==> src/rtl/alu_pipe.sv <==
// alu_pipe: elastic two-ALU pipeline computing (op1 opA op2) opB op1 with valid/ready flow control.
// Defining ALU_PIPE_FLAGS_EN adds registered zero_o/neg_o result flags.
module alu_pipe #(
    parameter int DWIDTH = 8,
    parameter int DEPTH  = 3
) (
    input  logic                       clk,
    input  logic                       rst,
    input  logic                       in_valid_i,
    output logic                       in_ready_o,
    input  logic [DWIDTH-1:0]          op1_i,
    input  logic [DWIDTH-1:0]          op2_i,
    input  logic [1:0]                 mode_i,
    input  logic                       flush_i,
    output logic                       out_valid_o,
    input  logic                       out_ready_i,
    output logic [DWIDTH-1:0]          res_o,
`ifdef ALU_PIPE_FLAGS_EN
    output logic                       zero_o,
    output logic                       neg_o,
`endif
    output logic [$clog2(DEPTH+1)-1:0] count_o
);

    localparam int CW = $clog2(DEPTH + 1);

    logic [DEPTH:1]    valid;
    logic [DEPTH:1]    ready;
    logic              accept;
    logic              consume;
    logic [CW-1:0]     count;

    logic [DWIDTH-1:0] s1_op1;
    logic [DWIDTH-1:0] s1_op2;
    logic [1:0]        s1_mode;
    logic [DWIDTH-1:0] s2_res;
    logic [DWIDTH-1:0] s2_op1;
    logic [1:0]        s2_mode;
    logic [DWIDTH-1:0] res_q [3:DEPTH];
    logic [DWIDTH-1:0] alu_a;
    logic [DWIDTH-1:0] alu_b;

    // ready_k = !valid_k || ready_{k+1}, unrolled as a running OR from the output end
    always_comb begin : ready_chain
        logic acc;
        acc   = out_ready_i;
        ready = '0;
        for (int unsigned i = 0; i < DEPTH; i++) begin
            acc              = acc || !valid[DEPTH - i];
            ready[DEPTH - i] = acc;
        end
    end

    assign in_ready_o  = rst && !flush_i && ready[1];
    assign accept      = in_valid_i && in_ready_o;
    assign out_valid_o = valid[DEPTH];
    assign consume     = out_valid_o && out_ready_i;
    assign res_o       = res_q[DEPTH];
    assign count_o     = count;

    // ALU A subtracts for SUB_ADD/SUB_SUB; ALU B subtracts for ADD_SUB/SUB_SUB
    assign alu_a = s1_mode[0] ? s1_op1 - s1_op2 : s1_op1 + s1_op2;
    assign alu_b = (s2_mode[1] == s2_mode[0]) ? s2_res - s2_op1 : s2_res + s2_op1;

    always_ff @(posedge clk or negedge rst) begin
        if (!rst) begin
            valid <= '0;
            count <= '0;
        end else if (flush_i) begin
            valid <= '0;
            count <= '0;
        end else begin
            if (ready[1]) valid[1] <= accept;
            for (int unsigned k = 2; k <= DEPTH; k++) begin
                if (ready[k]) valid[k] <= valid[k-1];
            end
            count <= count + CW'(accept) - CW'(consume);
        end
    end

    always_ff @(posedge clk or negedge rst) begin
        if (!rst) begin
            s1_op1  <= '0;
            s1_op2  <= '0;
            s1_mode <= '0;
            s2_res  <= '0;
            s2_op1  <= '0;
            s2_mode <= '0;
            for (int unsigned k = 3; k <= DEPTH; k++) res_q[k] <= '0;
        end else begin
            if (accept) begin
                s1_op1  <= op1_i;
                s1_op2  <= op2_i;
                s1_mode <= mode_i;
            end
            if (ready[2] && valid[1]) begin
                s2_res  <= alu_a;
                s2_op1  <= s1_op1;
                s2_mode <= s1_mode;
            end
            if (ready[3] && valid[2]) res_q[3] <= alu_b;
            for (int unsigned k = 4; k <= DEPTH; k++) begin
                if (ready[k] && valid[k-1]) res_q[k] <= res_q[k-1];
            end
        end
    end

`ifdef ALU_PIPE_FLAGS_EN
    logic zero_q [3:DEPTH];
    logic neg_q  [3:DEPTH];

    always_ff @(posedge clk or negedge rst) begin
        if (!rst) begin
            for (int unsigned k = 3; k <= DEPTH; k++) begin
                zero_q[k] <= 1'b0;
                neg_q[k]  <= 1'b0;
            end
        end else begin
            if (ready[3] && valid[2]) begin
                zero_q[3] <= (alu_b == '0);
                neg_q[3]  <= alu_b[DWIDTH-1];
            end
            for (int unsigned k = 4; k <= DEPTH; k++) begin
                if (ready[k] && valid[k-1]) begin
                    zero_q[k] <= zero_q[k-1];
                    neg_q[k]  <= neg_q[k-1];
                end
            end
        end
    end

    assign zero_o = out_valid_o && zero_q[DEPTH];
    assign neg_o  = out_valid_o && neg_q[DEPTH];
`endif

endmodule

==> config.mk <==
export PLATFORM = asap7
export DESIGN_NAME = alu_pipe
export DESIGN_NICKNAME = d
export VERILOG_FILES = /design/src/rtl/alu_pipe.sv
export SDC_FILE = /design/constraint.sdc
export NUM_CORES = 1
export LEC_CHECK = 0
export BUFFER_PORTS_ARGS = -buffer_cell BUFx4_ASAP7_75t_R
export CORE_UTILIZATION = 65
export CORNER = TC
export CTS_CLUSTER_DIAMETER = 10
export DETAILED_ROUTE_END_ITERATION = 12
export GPL_ROUTABILITY_DRIVEN = 0
export PLACE_DENSITY_LB_ADDON = 0.15
export SLEW_MARGIN = 20
export SYNTH_ARGS = -nofsm -noshare
export SYNTH_HDL_FRONTEND = slang
export SYNTH_SLANG_ARGS = --single-unit
==> constraint.sdc <==
# times in ps, capacitances in fF
create_clock -name clk -period 1200 [get_ports clk]
set_input_delay 120 -clock clk [delete_from_list [all_inputs] [get_ports clk]]
set_output_delay 120 -clock clk [all_outputs]
set_load 2 [all_outputs]
==> reports/metrics.cfg, run 1 <==
[outcome]
status=finished clean

[floorplan]
ios=35
die_w_um=10.6
die_h_um=10.6
dieArea_um2=113
num_rows=31
coreArea_um2=71.4
initial_core_util_pct=67.5

[routing]
routed-wl-m3_um=420
wl_m2_um=277
post-route-drc-count=0
wire_per_inst_um=1.63
wirelength_um=770
drt-initial-drc-count=57
dr.pass1.iters=4
wl_m4_um=58
via_per_inst=6.58
vias=3104
postRouteAntennaNets=0

[grt]
grt_pass1_vias=3074
track_usage_pct=9.04
grt_start_max_net_pins=51
overflow=0
grt_pass1_wl_mm=1.33

[worst_setup_path]
critPathTopFamily=adder cells
critPathSlowestCell=DFFASRHQNx1
path_cells=INVx1 -> NAND2x1 -> XNOR2x2 -> FAx1 -> INVx1 -> FAx1 -> OA31x2 -> AO33x2 -> MAJx2 -> MAJx2 -> AOI211x1 -> AOI221x1
r2r_slack_ps=737
r2r.worst_path.cells=12
cp_data_arrival_time_ps=500
cp-startpoint=s1_op2[0]$_DFFE_PN0P_
cp_max_fo=6
end_kind=flip-flop
critical_path_class=flip-flop to flip-flop
cp-endpoint=s2_res[7]$_DFFE_PN0P_
startpoint_type=flip-flop
path_depth=12
critPathBufInv=2
slowest_delay_ps=85
cp.required_ps=1237
timing.rr.start=s1_op2[0]$_DFFE_PN0P_
r2r-end=s2_res[7]$_DFFE_PN0P_

[clock_tree]
cts_root_buf=BUFx2
hold_buffers=0
cts_resized=0
cts_htree_levels=2
clkSlewWorstSetupHoldPaths_ps=45
cts_made_buffers=5
post-cts-setup-buffers=0
insertion_delay_ps=57
cts_buffer_depth=2
cts.sinks=49
cts_tree=built

[synthesis]
synth_top_flop_cell=DFFASRHQNx1
synth.area.top_cells=DFFASRHQNx1 39%, XNOR2x2 6.7%, AO21x1 5.1%
ys_warn_count=1
synth_compound_area_share_pct=20.0
synthArstFlopShare_pct=100
synth.distinct_cells=41
synth_adder_area_share_pct=2.63
yosysTopAreaCell=DFFASRHQNx1
synthesis.area_um2=48.2
ys_seq_elements=49
yosysTopAreaCellShare_pct=38.5
postSynthCellCount=334
synthXorXnorAreaFrac_pct=10.7
yosys.area_share.simple_pct=23.0
ys_seq_area_share_pct=38.5
syn_avg_cell_area_um2=0.144
synth_comb_area_leader=simple AND/OR/NAND/NOR gates

[power]
p_total_uw=242
p_leak_nw=36.5
pwr_density_cell_nw_per_um2=4380
peakVddDrop_v=0.00144

[final_layout]
area_growth_pct=14.5
nets=435
n_antenna_cell=0
drive_above_1_share_pct=35.4

[timing]
period_minus_slack_ps=463
setup_viol=0
finalMaxSlewViolations=0
slew_headroom_pct=59.4
worst_slew_pin_slew_ps=130
clock_skew_ps=5.45
post-route-period-util_pct=38.6
hold_viol=0
holdWs_ps=57.7
grt_setup_unrepaired=false
timing.fmax_mhz=2160
tns_ps=0

[run]
max-cap-violations=0

[placed_design]
portBuffers=34
dpl.hpwl_um=593

[worst_hold_path]
hold_path.class=flip-flop to flip-flop

[routing by layer]
metal / vias up / GRT usage (%) / part of all wire, %
M1: 1226 / - / -
M2: 1728 / 18.2 / 36
M3: 133 / 20.9 / 55
M4: 17 / 2.76 / 7.5
M5: 0 / 1.77 / 1.8
M6: 0 / 0 / 0
M7: - / 0 / 0
[logic make-up after synthesis]
| kind of cell | count (synthesis) |
|---|---|
| flip-flops | 49 |
| XOR/XNOR | 32 |
| buffers and inverters | 40 |
| AO/OA/AOI/OAI | 84 |
| other | 1 |
| adder cells (fa/ha/maj) | 8 |
| AND/OR/NAND/NOR | 120 |
[sequential cells by signal (all words and copies together) (netlist names)]
| name | cells |
|---|---|
| s1_mode | 2 |
| s1_op1 | 8 |
| valid | 3 |
| s2_mode | 2 |
| count_o | 2 |
| s2_res | 8 |
| s2_op1 | 8 |
| res_o | 8 |
| s1_op2 | 8 |
[worst min-delay path by stage]
stage                                from                     to  slack (ps)  cells past startpoint
finish              s2_op1[7]$_DFFE_PN0P_  s2_op1[7]$_DFFE_PN0P_          58                      1
global route        s2_op1[7]$_DFFE_PN0P_  s2_op1[7]$_DFFE_PN0P_          60                      1
CTS                 s2_op1[7]$_DFFE_PN0P_  s2_op1[7]$_DFFE_PN0P_          58                      1
detailed placement  s2_op1[7]$_DFFE_PN0P_  s2_op1[7]$_DFFE_PN0P_          61                      1
global placement    s2_op1[7]$_DFFE_PN0P_  s2_op1[7]$_DFFE_PN0P_          60                      1
floorplan           s2_op1[7]$_DFFE_PN0P_  s2_op1[7]$_DFFE_PN0P_          58                      1
[cells in the final DEF, fill, tap and decap left out, drive strengths merged, types with 2 or more instances in the layout]
| master | synthesis | layout |
|---|---|---|
| AO221 | 3 | 3 |
| DFFASRHQN | 49 | 49 |
| OR4 | 5 | 5 |
| INV | 26 | 26 |
| OA211 | 4 | 4 |
| AO33 | 2 | 2 |
| AND3 | 17 | 17 |
| OR2 | 13 | 13 |
| AOI221 | 3 | 3 |
| NOR2 | 22 | 22 |
| NAND2 | 24 | 24 |
| AND2 | 22 | 22 |
| AOI211 | 4 | 4 |
| OA22 | 2 | 2 |
| XNOR2 | 23 | 23 |
| AND5 | 2 | 2 |
| BUF | 14 | 42 |
| OAI21 | 5 | 5 |
| OA31 | 2 | 2 |
| AO21 | 28 | 28 |
| AND4 | 5 | 5 |
| FA | 3 | 3 |
| OR3 | 9 | 9 |
| TIEHI | 1 | 49 |
| AOI21 | 9 | 9 |
| OA21 | 19 | 19 |
| XOR2 | 9 | 9 |
| MAJ | 5 | 5 |
[area by class of cell]
class,count,area (um^2)
inverters,26,1.15
flip-flops and latches,49,18.6
repair buffers,34,3.47
well taps,62,1.81
fillers,376,16.2
multi-input cells,244,27.2
clock buffers,8,0.846
tie cells,49,2.14
[worst register-to-register path, stage delays in order (launching register included)]
cell         delay [ps]
DFFASRHQNx1          85
INVx1                29
NAND2x1              18
XNOR2x2              41
FAx1                 32
INVx1                20
FAx1                 51
OA31x2               43
AO33x2               30
MAJx2                28
MAJx2                27
AOI211x1             21
AOI221x1             19
[cell usage after synthesis (4+ instances only)]
| library cell | count |
|---|---|
| AND3x1 | 15 |
| DFFASRHQNx1 | 49 |
| NOR2x1 | 22 |
| OA211x2 | 4 |
| INVx1 | 25 |
| AND2x2 | 22 |
| OAI21x1 | 5 |
| XOR2x2 | 9 |
| AOI211x1 | 4 |
| OR3x1 | 9 |
| BUFx2 | 10 |
| OR2x2 | 13 |
| OR4x1 | 5 |
| NAND2x1 | 24 |
| AOI21x1 | 9 |
| XNOR2x2 | 20 |
| AND4x1 | 4 |
| MAJx2 | 5 |
| AO21x1 | 28 |
| OA21x2 | 19 |
[power by group]
part | switching, mW | internal [mW] | leakage, nW
clock network | 0.0154 | 0.0120 | 1.02
logic | 0.0572 | 0.0780 | 26.8
registers | 0.0185 | 0.0604 | 8.71
[metrics by stage]
| stage | util [%] | worst slack [ps] | cell area, um^2 | std cells |
|---|---|---|---|---|
| final | 77.3 | 737 | 55.2 | 472 |
| after global routing | 77.3 | 723 | 55.2 | 472 |
| after CTS | 77.3 | 739 | 55.2 | 472 |
| after detailed placement | 76.1 | 747 | 54.3 | 464 |
| after global placement | 76.1 | 758 | 54.3 | 464 |
| after floorplan | - | 765 | 50.3 | 382 |
No activity file was read; power rests on OpenSTA's default activity.
==> run 2: changes to the inputs <==
--- a/config.mk
+++ b/config.mk
@@ -5,8 +5,9 @@
 export SDC_FILE = /design/constraint.sdc
 export NUM_CORES = 1
 export LEC_CHECK = 0
+export ABC_AREA = 1
 export BUFFER_PORTS_ARGS = -buffer_cell BUFx4_ASAP7_75t_R
-export CORE_UTILIZATION = 65
+export CORE_UTILIZATION = 54
 export CORNER = TC
 export CTS_CLUSTER_DIAMETER = 10
 export DETAILED_ROUTE_END_ITERATION = 12
==> constraint.sdc (replaced) <==
# times in ps, capacitances in fF
create_clock -name clk -period 370 [get_ports clk]
set_input_delay 37 -clock clk [delete_from_list [all_inputs] [get_ports clk]]
set_output_delay 37 -clock clk [all_outputs]
set_load 2 [all_outputs]
==> run 2 against run 1 <==
Effect of this change: first-iteration DRC count down 28%; combinational power grew to 3.6 times the previous value; routed wire length is 0.52% higher; final area is 6.4% higher; register-to-register slack worse by 730 ps; worst hold slack got worse by 52 ps; critical path type unchanged; largest cell class unchanged.
==> reports/metrics.cfg, run 2 <==
[outcome]
status=finished clean

[clock_tree]
clkSlewWorstSetupHoldPaths_ps=44
cts_root_buf=BUFx2
cts_resized=0
cts_tree=built
cts.sinks=49
cts_buffer_depth=2
cts_made_buffers=5
insertion_delay_ps=57
cts_htree_levels=2

[synthesis]
ys_seq_elements=49
yosysMostFrequentCell=INVx1
ys_warn_count=1
synth.area.top_cells=DFFASRHQNx1 37%, AO21x1 8.7%, NOR2x1 6.8%
synth_top_flop_cell=DFFASRHQNx1
yosys-top-cells-count=57 x INVx1, 50 x AO21x1, 49 x DFFASRHQNx1
synth.distinct_cells=30
synthesis.area_um2=50.3
syn_avg_cell_area_um2=0.132
yosysTopAreaCellShare_pct=36.9
ys_seq_area_share_pct=36.9
synthArstFlopShare_pct=100
postSynthCellCount=380
yosysTopAreaCell=DFFASRHQNx1

[grt]
track_usage_pct=7.62
grt_pass1_wl_mm=1.37
grt_start_max_net_pins=50
grt_pass1_vias=3189
overflow=0

[routing]
wire_per_inst_um=1.43
drt-initial-drc-count=41
post-route-drc-count=0
dr.pass1.iters=3
via_per_inst=5.93
wirelength_um=774
vias=3202
postRouteAntennaNets=0

[worst_setup_path]
slowest_delay_ps=81
end_kind=flip-flop
critPathSlowestCell=DFFASRHQNx1
cp_data_arrival_time_ps=400
cp.required_ps=406
cpMostUsedCell=OAI21x1
critPathTopFamily=compound AO/OA/AOI/OAI gates
startpoint_type=flip-flop
critical_path_class=flip-flop to flip-flop
critPathBufInv=2
path_cells=NAND2x2 -> NAND2x1 -> AO21x1 -> OA21x2 -> FAx1 -> INVx1 -> FAx1 -> INVx1 -> OAI21x1 -> OAI21x1 -> AOI21x1 -> XOR2x2 -> OAI21x1
cp_max_fo=3

[floorplan]
ios=35
coreArea_um2=90.8
die_h_um=11.6
num_rows=35
dieArea_um2=136
die_w_um=11.6
initial_core_util_pct=55.3

[timing]
finalMaxSlewViolations=0
post-route-period-util_pct=98.4
clock_skew_ps=6.05
timing.fmax_mhz=2750
worst_slew_pin_slew_ps=144
slew_headroom_pct=55.1
grt_setup_unrepaired=true
period_minus_slack_ps=364
hold_viol=0
setup_viol=0

[final_layout]
drive_above_1_share_pct=20.2
final_cell_mix=57 x INVx1, 50 x AO21x1, 49 x DFFASRHQNx1, 49 x TIEHIx1, 39 x NOR2x1
utilization_pct=64.6
final_common_cell=INVx1
postLayoutCellArea_um2=58.7
nets=495
n_antenna_cell=0
area_growth_pct=16.8

[power]
peakVddDrop_v=0.00546
p_leak_nw=37.4
pwr_density_cell_nw_per_um2=13500
p_total_uw=795

[placed_design]
dpl.hpwl_um=642
postPlaceCellArea_um2=57.3
portBuffers=34

[worst_hold_path]
hold_path.class=input pin to flip-flop

[run]
max-cap-violations=0

-- run 2: cell types whose count changed after synthesis, moves of 6 or more --
cell     delta
OR3x1       -8
OR2x2      -11
NAND3x1     +9
INVx1      +32
NOR3x1      +6
AOI21x1    +19
AO21x1     +22
XNOR2x2    -15
OA21x2     -13
NOR2x1     +17
NAND2x1     +7
AND2x2     -20
XOR2x2      +6
OAI21x1    +24
-- run 2: cell families after synthesis --
group,synth area share [%]
other cells,0.0870
xor+xnor,7.08
fa+ha+maj,1.48
compound gates,23.4
buf+inv,7.63
flops,36.9
simple gates,23.4
-- run 2: worst paths after layout --
path                            depth (start not counted)              startpoint  slack, ps                      to
worst min-delay path                                    3                 flush_i          6    valid[1]$_DFFE_PN0P_
max in group asynchronous                               2                     rst        315    res_o[4]$_DFFE_PN0P_
worst max register to register                         13   s1_op2[1]$_DFFE_PN0P_          6   s2_res[7]$_DFFE_PN0P_
worst max-delay path                                   13   s1_op2[1]$_DFFE_PN0P_          6   s2_res[7]$_DFFE_PN0P_
min in group asynchronous                               2                     rst         20   s1_op2[5]$_DFFE_PN0P_
worst min register to register                          1  s2_mode[1]$_DFFE_PN0P_         64  s2_mode[1]$_DFFE_PN0P_
-- run 2: routing by layer --
metal / vias to the layer above / routed length (um) / track usage [%]
M7: - / 0 / 0
M2: 1741 / 281 / 15.9
M4: 16 / 48 / 1.92
M5: 0 / 17 / 1.53
M1: 1339 / - / -
M6: 0 / 0 / 0
M3: 106 / 427 / 17.4
-- run 2: where the power goes --
part / internal (mW) / total [mW] / switching (mW) / leakage [nW]
sequential: 0.185 / 0.226 / 0.0412 / 8.15
clock: 0.0391 / 0.0883 / 0.0492 / 1.02
combinational: 0.228 / 0.480 / 0.252 / 28.2
-- run 2: stage by stage --
step	instances	TNS [ps]	hold slack, ps	worst slack [ps]
6_report	540	0	5.80	5.93
5_1_grt	540	-7.85	2.02	-7.85
4_1_cts	537	0	3.57	3.66
3_5_place_dp	525	0	60.0	13.0
3_3_place_gp	525	0	59.6	18.3
2_1_floorplan	428	0	15.8	23.1
-- run 2: layout make-up --
cell class / count / area, um^2
clock buffer: 8 / 0.846
tie: 49 / 2.14
sequential: 49 / 18.6
tap: 70 / 2.04
timing repair buffer: 49 / 4.72
fill: 533 / 32.1
multi-input combinational: 257 / 27.8
inverter: 58 / 2.55
-- run 2: worst reg2reg max path, stage delays in order, from the launching register on --
cell and delay [ps]:
DFFASRHQNx1 81, NAND2x2 26, NAND2x1 14, AO21x1 24, OA21x2 19, FAx1 22
INVx1 22, FAx1 35, INVx1 18, OAI21x1 12, OAI21x1 15, AOI21x1 14
XOR2x2 29, OAI21x1 12
-- run 2: timing repair --
item / CTS / global route
setup buffers: 0 / 3
endpoints found under the setup margin: 0 / 1
endpoints found under the hold margin: 5 / 0
hold buffers: 4 / 0
==> run 3: changes to the inputs <==
--- a/config.mk
+++ b/config.mk
@@ -6,8 +6,8 @@
 export NUM_CORES = 1
 export LEC_CHECK = 0
 export ABC_AREA = 1
-export BUFFER_PORTS_ARGS = -buffer_cell BUFx4_ASAP7_75t_R
-export CORE_UTILIZATION = 54
+export BUFFER_PORTS_ARGS = -buffer_cell BUFx2_ASAP7_75t_R
+export CORE_UTILIZATION = 60
 export CORNER = TC
 export CTS_CLUSTER_DIAMETER = 10
 export DETAILED_ROUTE_END_ITERATION = 12
@@ -17,3 +17,4 @@
 export SYNTH_ARGS = -nofsm -noshare
 export SYNTH_HDL_FRONTEND = slang
 export SYNTH_SLANG_ARGS = --single-unit
+export TNS_END_PERCENT = 5
==> constraint.sdc (replaced) <==
# times in ps, capacitances in fF
create_clock -name clk -period 361 [get_ports clk]
set_input_delay 36.1 -clock clk [delete_from_list [all_inputs] [get_ports clk]]
set_output_delay 36.1 -clock clk [all_outputs]
set_load 2 [all_outputs]
==> run 3 against run 2 <==
Effect of this change: clock power increased by 1%; power is 2.2% higher; first-iteration DRC count up 4.9%; fmax up 1.7%; final cell count is 0.93% higher; setup slack got worse by 3.0 ps; via count is 0.87% higher; largest cell class unchanged; final area is 0.67% lower; critical path depth stayed put; die area down 8.3%; clock skew up 0.77 ps.
==> reports/metrics.cfg, run 3 (same netlist as run 2, synthesis figures left out) <==
[outcome]
status=finished clean

[final_layout]
final_common_cell=INVx1
finalNonFillerCells=545
nets=504
utilization_pct=71.7
postLayoutCellArea_um2=58.3
final_cell_mix=57 x INVx1, 50 x AO21x1, 49 x DFFASRHQNx1, 49 x TIEHIx1, 48 x BUFx2
n_antenna_cell=0
area_growth_pct=16.0
drive_above_1_share_pct=21.7

[worst_setup_path]
cp.required_ps=399
critPathTopFamily=compound AO/OA/AOI/OAI gates
path_cells=NAND2x2 -> NAND2x1 -> AO21x1 -> OA21x2 -> FAx1 -> INVx1 -> FAx1 -> INVx1 -> OAI21x1 -> OAI21x1 -> AOI21x1 -> XOR2x2 -> OAI21x1
critPathBufInv=2
cpMostUsedCell=OAI21x1
end_kind=flip-flop
cp_max_fo=3
startpoint_type=flip-flop
critical_path_class=flip-flop to flip-flop
slowest_delay_ps=81
cp_data_arrival_time_ps=396
critPathSlowestCell=DFFASRHQNx1

[routing]
vias=3230
wirelength_um=794
drt-initial-drc-count=43
post-route-drc-count=0
via_per_inst=5.93
wl_m4_um=53
postRouteAntennaNets=0
wl_m2_um=274
dr.pass1.iters=4
wire_per_inst_um=1.46
routed-wl-m3_um=448

[grt]
track_usage_pct=8.47
grt_start_max_net_pins=50
overflow=0
grt_pass1_vias=3197
grt_pass1_wl_mm=1.38

[floorplan]
initial_core_util_pct=61.8
die_w_um=11.2
coreArea_um2=81.3
ios=35
num_rows=33
dieArea_um2=124
die_h_um=11.2

[power]
p_leak_nw=36.3
power.net_switching_uw=357
peakVddDrop_v=0.00498
pwr_density_cell_nw_per_um2=13900
combPwrFrac_pct=60.5
p_int_uw=454
power_frac_seq_pct=28.5
clkPwrFrac_pct=11.0
swShare_pct=44.0

[run]
max-cap-violations=0

[placed_design]
postPlaceCellArea_um2=56.5
dpl.hpwl_um=643
dp.cells=525
portBuffers=34

[clock_tree]
cts_resized=0
cts_root_buf=BUFx2
cts_made_buffers=5
clkSlewWorstSetupHoldPaths_ps=45
cts_htree_levels=2
cts.sinks=49
insertion_delay_ps=59
cts_buffer_depth=2
cts_tree=built

[timing]
clock_skew_ps=6.82
grt_setup_unrepaired=true
timing.fmax_mhz=2790
worst_slew_pin_slew_ps=154
hold_viol=0
setup_viol=0
finalMaxSlewViolations=0
post-route-period-util_pct=99.2
period_minus_slack_ps=358
slew_headroom_pct=52.0

[worst_hold_path]
hold_path.class=input pin to flip-flop

## run 3: what timing repair did
item / in CTS / in global routing
setup buffers: 0 / 3
hold endpoints to repair: 5 / 5
hold buffers: 4 / 5
setup endpoints to repair: 0 / 3
## run 3: layout make-up
cell class,count,area (um^2)
Clock buffer,7,0.744
Multi-Input combinational cell,257,27.8
Inverter,58,2.55
Timing Repair Buffer,58,4.45
Tie cell,49,2.14
Fill cell,425,23.0
Sequential cell,49,18.6
Clock inverter,1,0.102
Tap cell,66,1.92
## run 3: layer usage
layer  track usage [%]  vias to the layer above
M7                   0                        -
M6                   0                        0
M5                1.87                        2
M4                2.35                       20
M3                19.9                      121
M2                16.5                     1731
M1                   -                     1356
## run 3: power by group through the flow
stage | clock network [mW] | logic [mW] | registers [mW]
floorplan | 0 | 0.440 | 0.227
global placement | 0 | 0.479 | 0.235
detailed placement | 0 | 0.486 | 0.237
CTS | 0.0909 | 0.488 | 0.232
global route | 0.0951 | 0.517 | 0.235
finish | 0.0895 | 0.491 | 0.231
## run 3: per-stage QoR
stage / power, mW / setup TNS [ps] / hold slack (ps) / setup slack (ps)
CTS: 0.811 / 0 / 0.882 / 1.32
global placement: 0.714 / 0 / 56.8 / 15.2
global route: 0.848 / -23.6 / -0.0589 / -17.4
finish: 0.812 / 0 / 2.13 / 2.95
detailed placement: 0.723 / 0 / 58.1 / 9.68
floorplan: 0.667 / 0 / 14.9 / 14.1
## run 3: path summary, 6_finish.rpt
| path | startpoint | end | slack, ps | cells past startpoint |
|---|---|---|---|---|
| worst max-delay path | s1_op2[1]$_DFFE_PN0P_ | s2_res[7]$_DFFE_PN0P_ | 3 | 13 |
| worst min-delay path | op1_i[7] | s1_op1[7]$_DFFE_PN0P_ | 2 | 3 |
| worst max register to register | s1_op2[1]$_DFFE_PN0P_ | s2_res[7]$_DFFE_PN0P_ | 3 | 13 |
| worst min register to register | s2_mode[1]$_DFFE_PN0P_ | s2_mode[1]$_DFFE_PN0P_ | 63 | 1 |
| max in group asynchronous | rst | res_o[5]$_DFFE_PN0P_ | 308 | 2 |
| min in group asynchronous | rst | s1_op1[4]$_DFFE_PN0P_ | 10 | 2 |
## run 3: tightest hold or removal path, delay by kind of cell
family | cells | cell delay, ps
buffers and inverters | 1 | 15
AOI/OAI and AO/OA | 1 | 17
and+or+nand+nor | 1 | 15
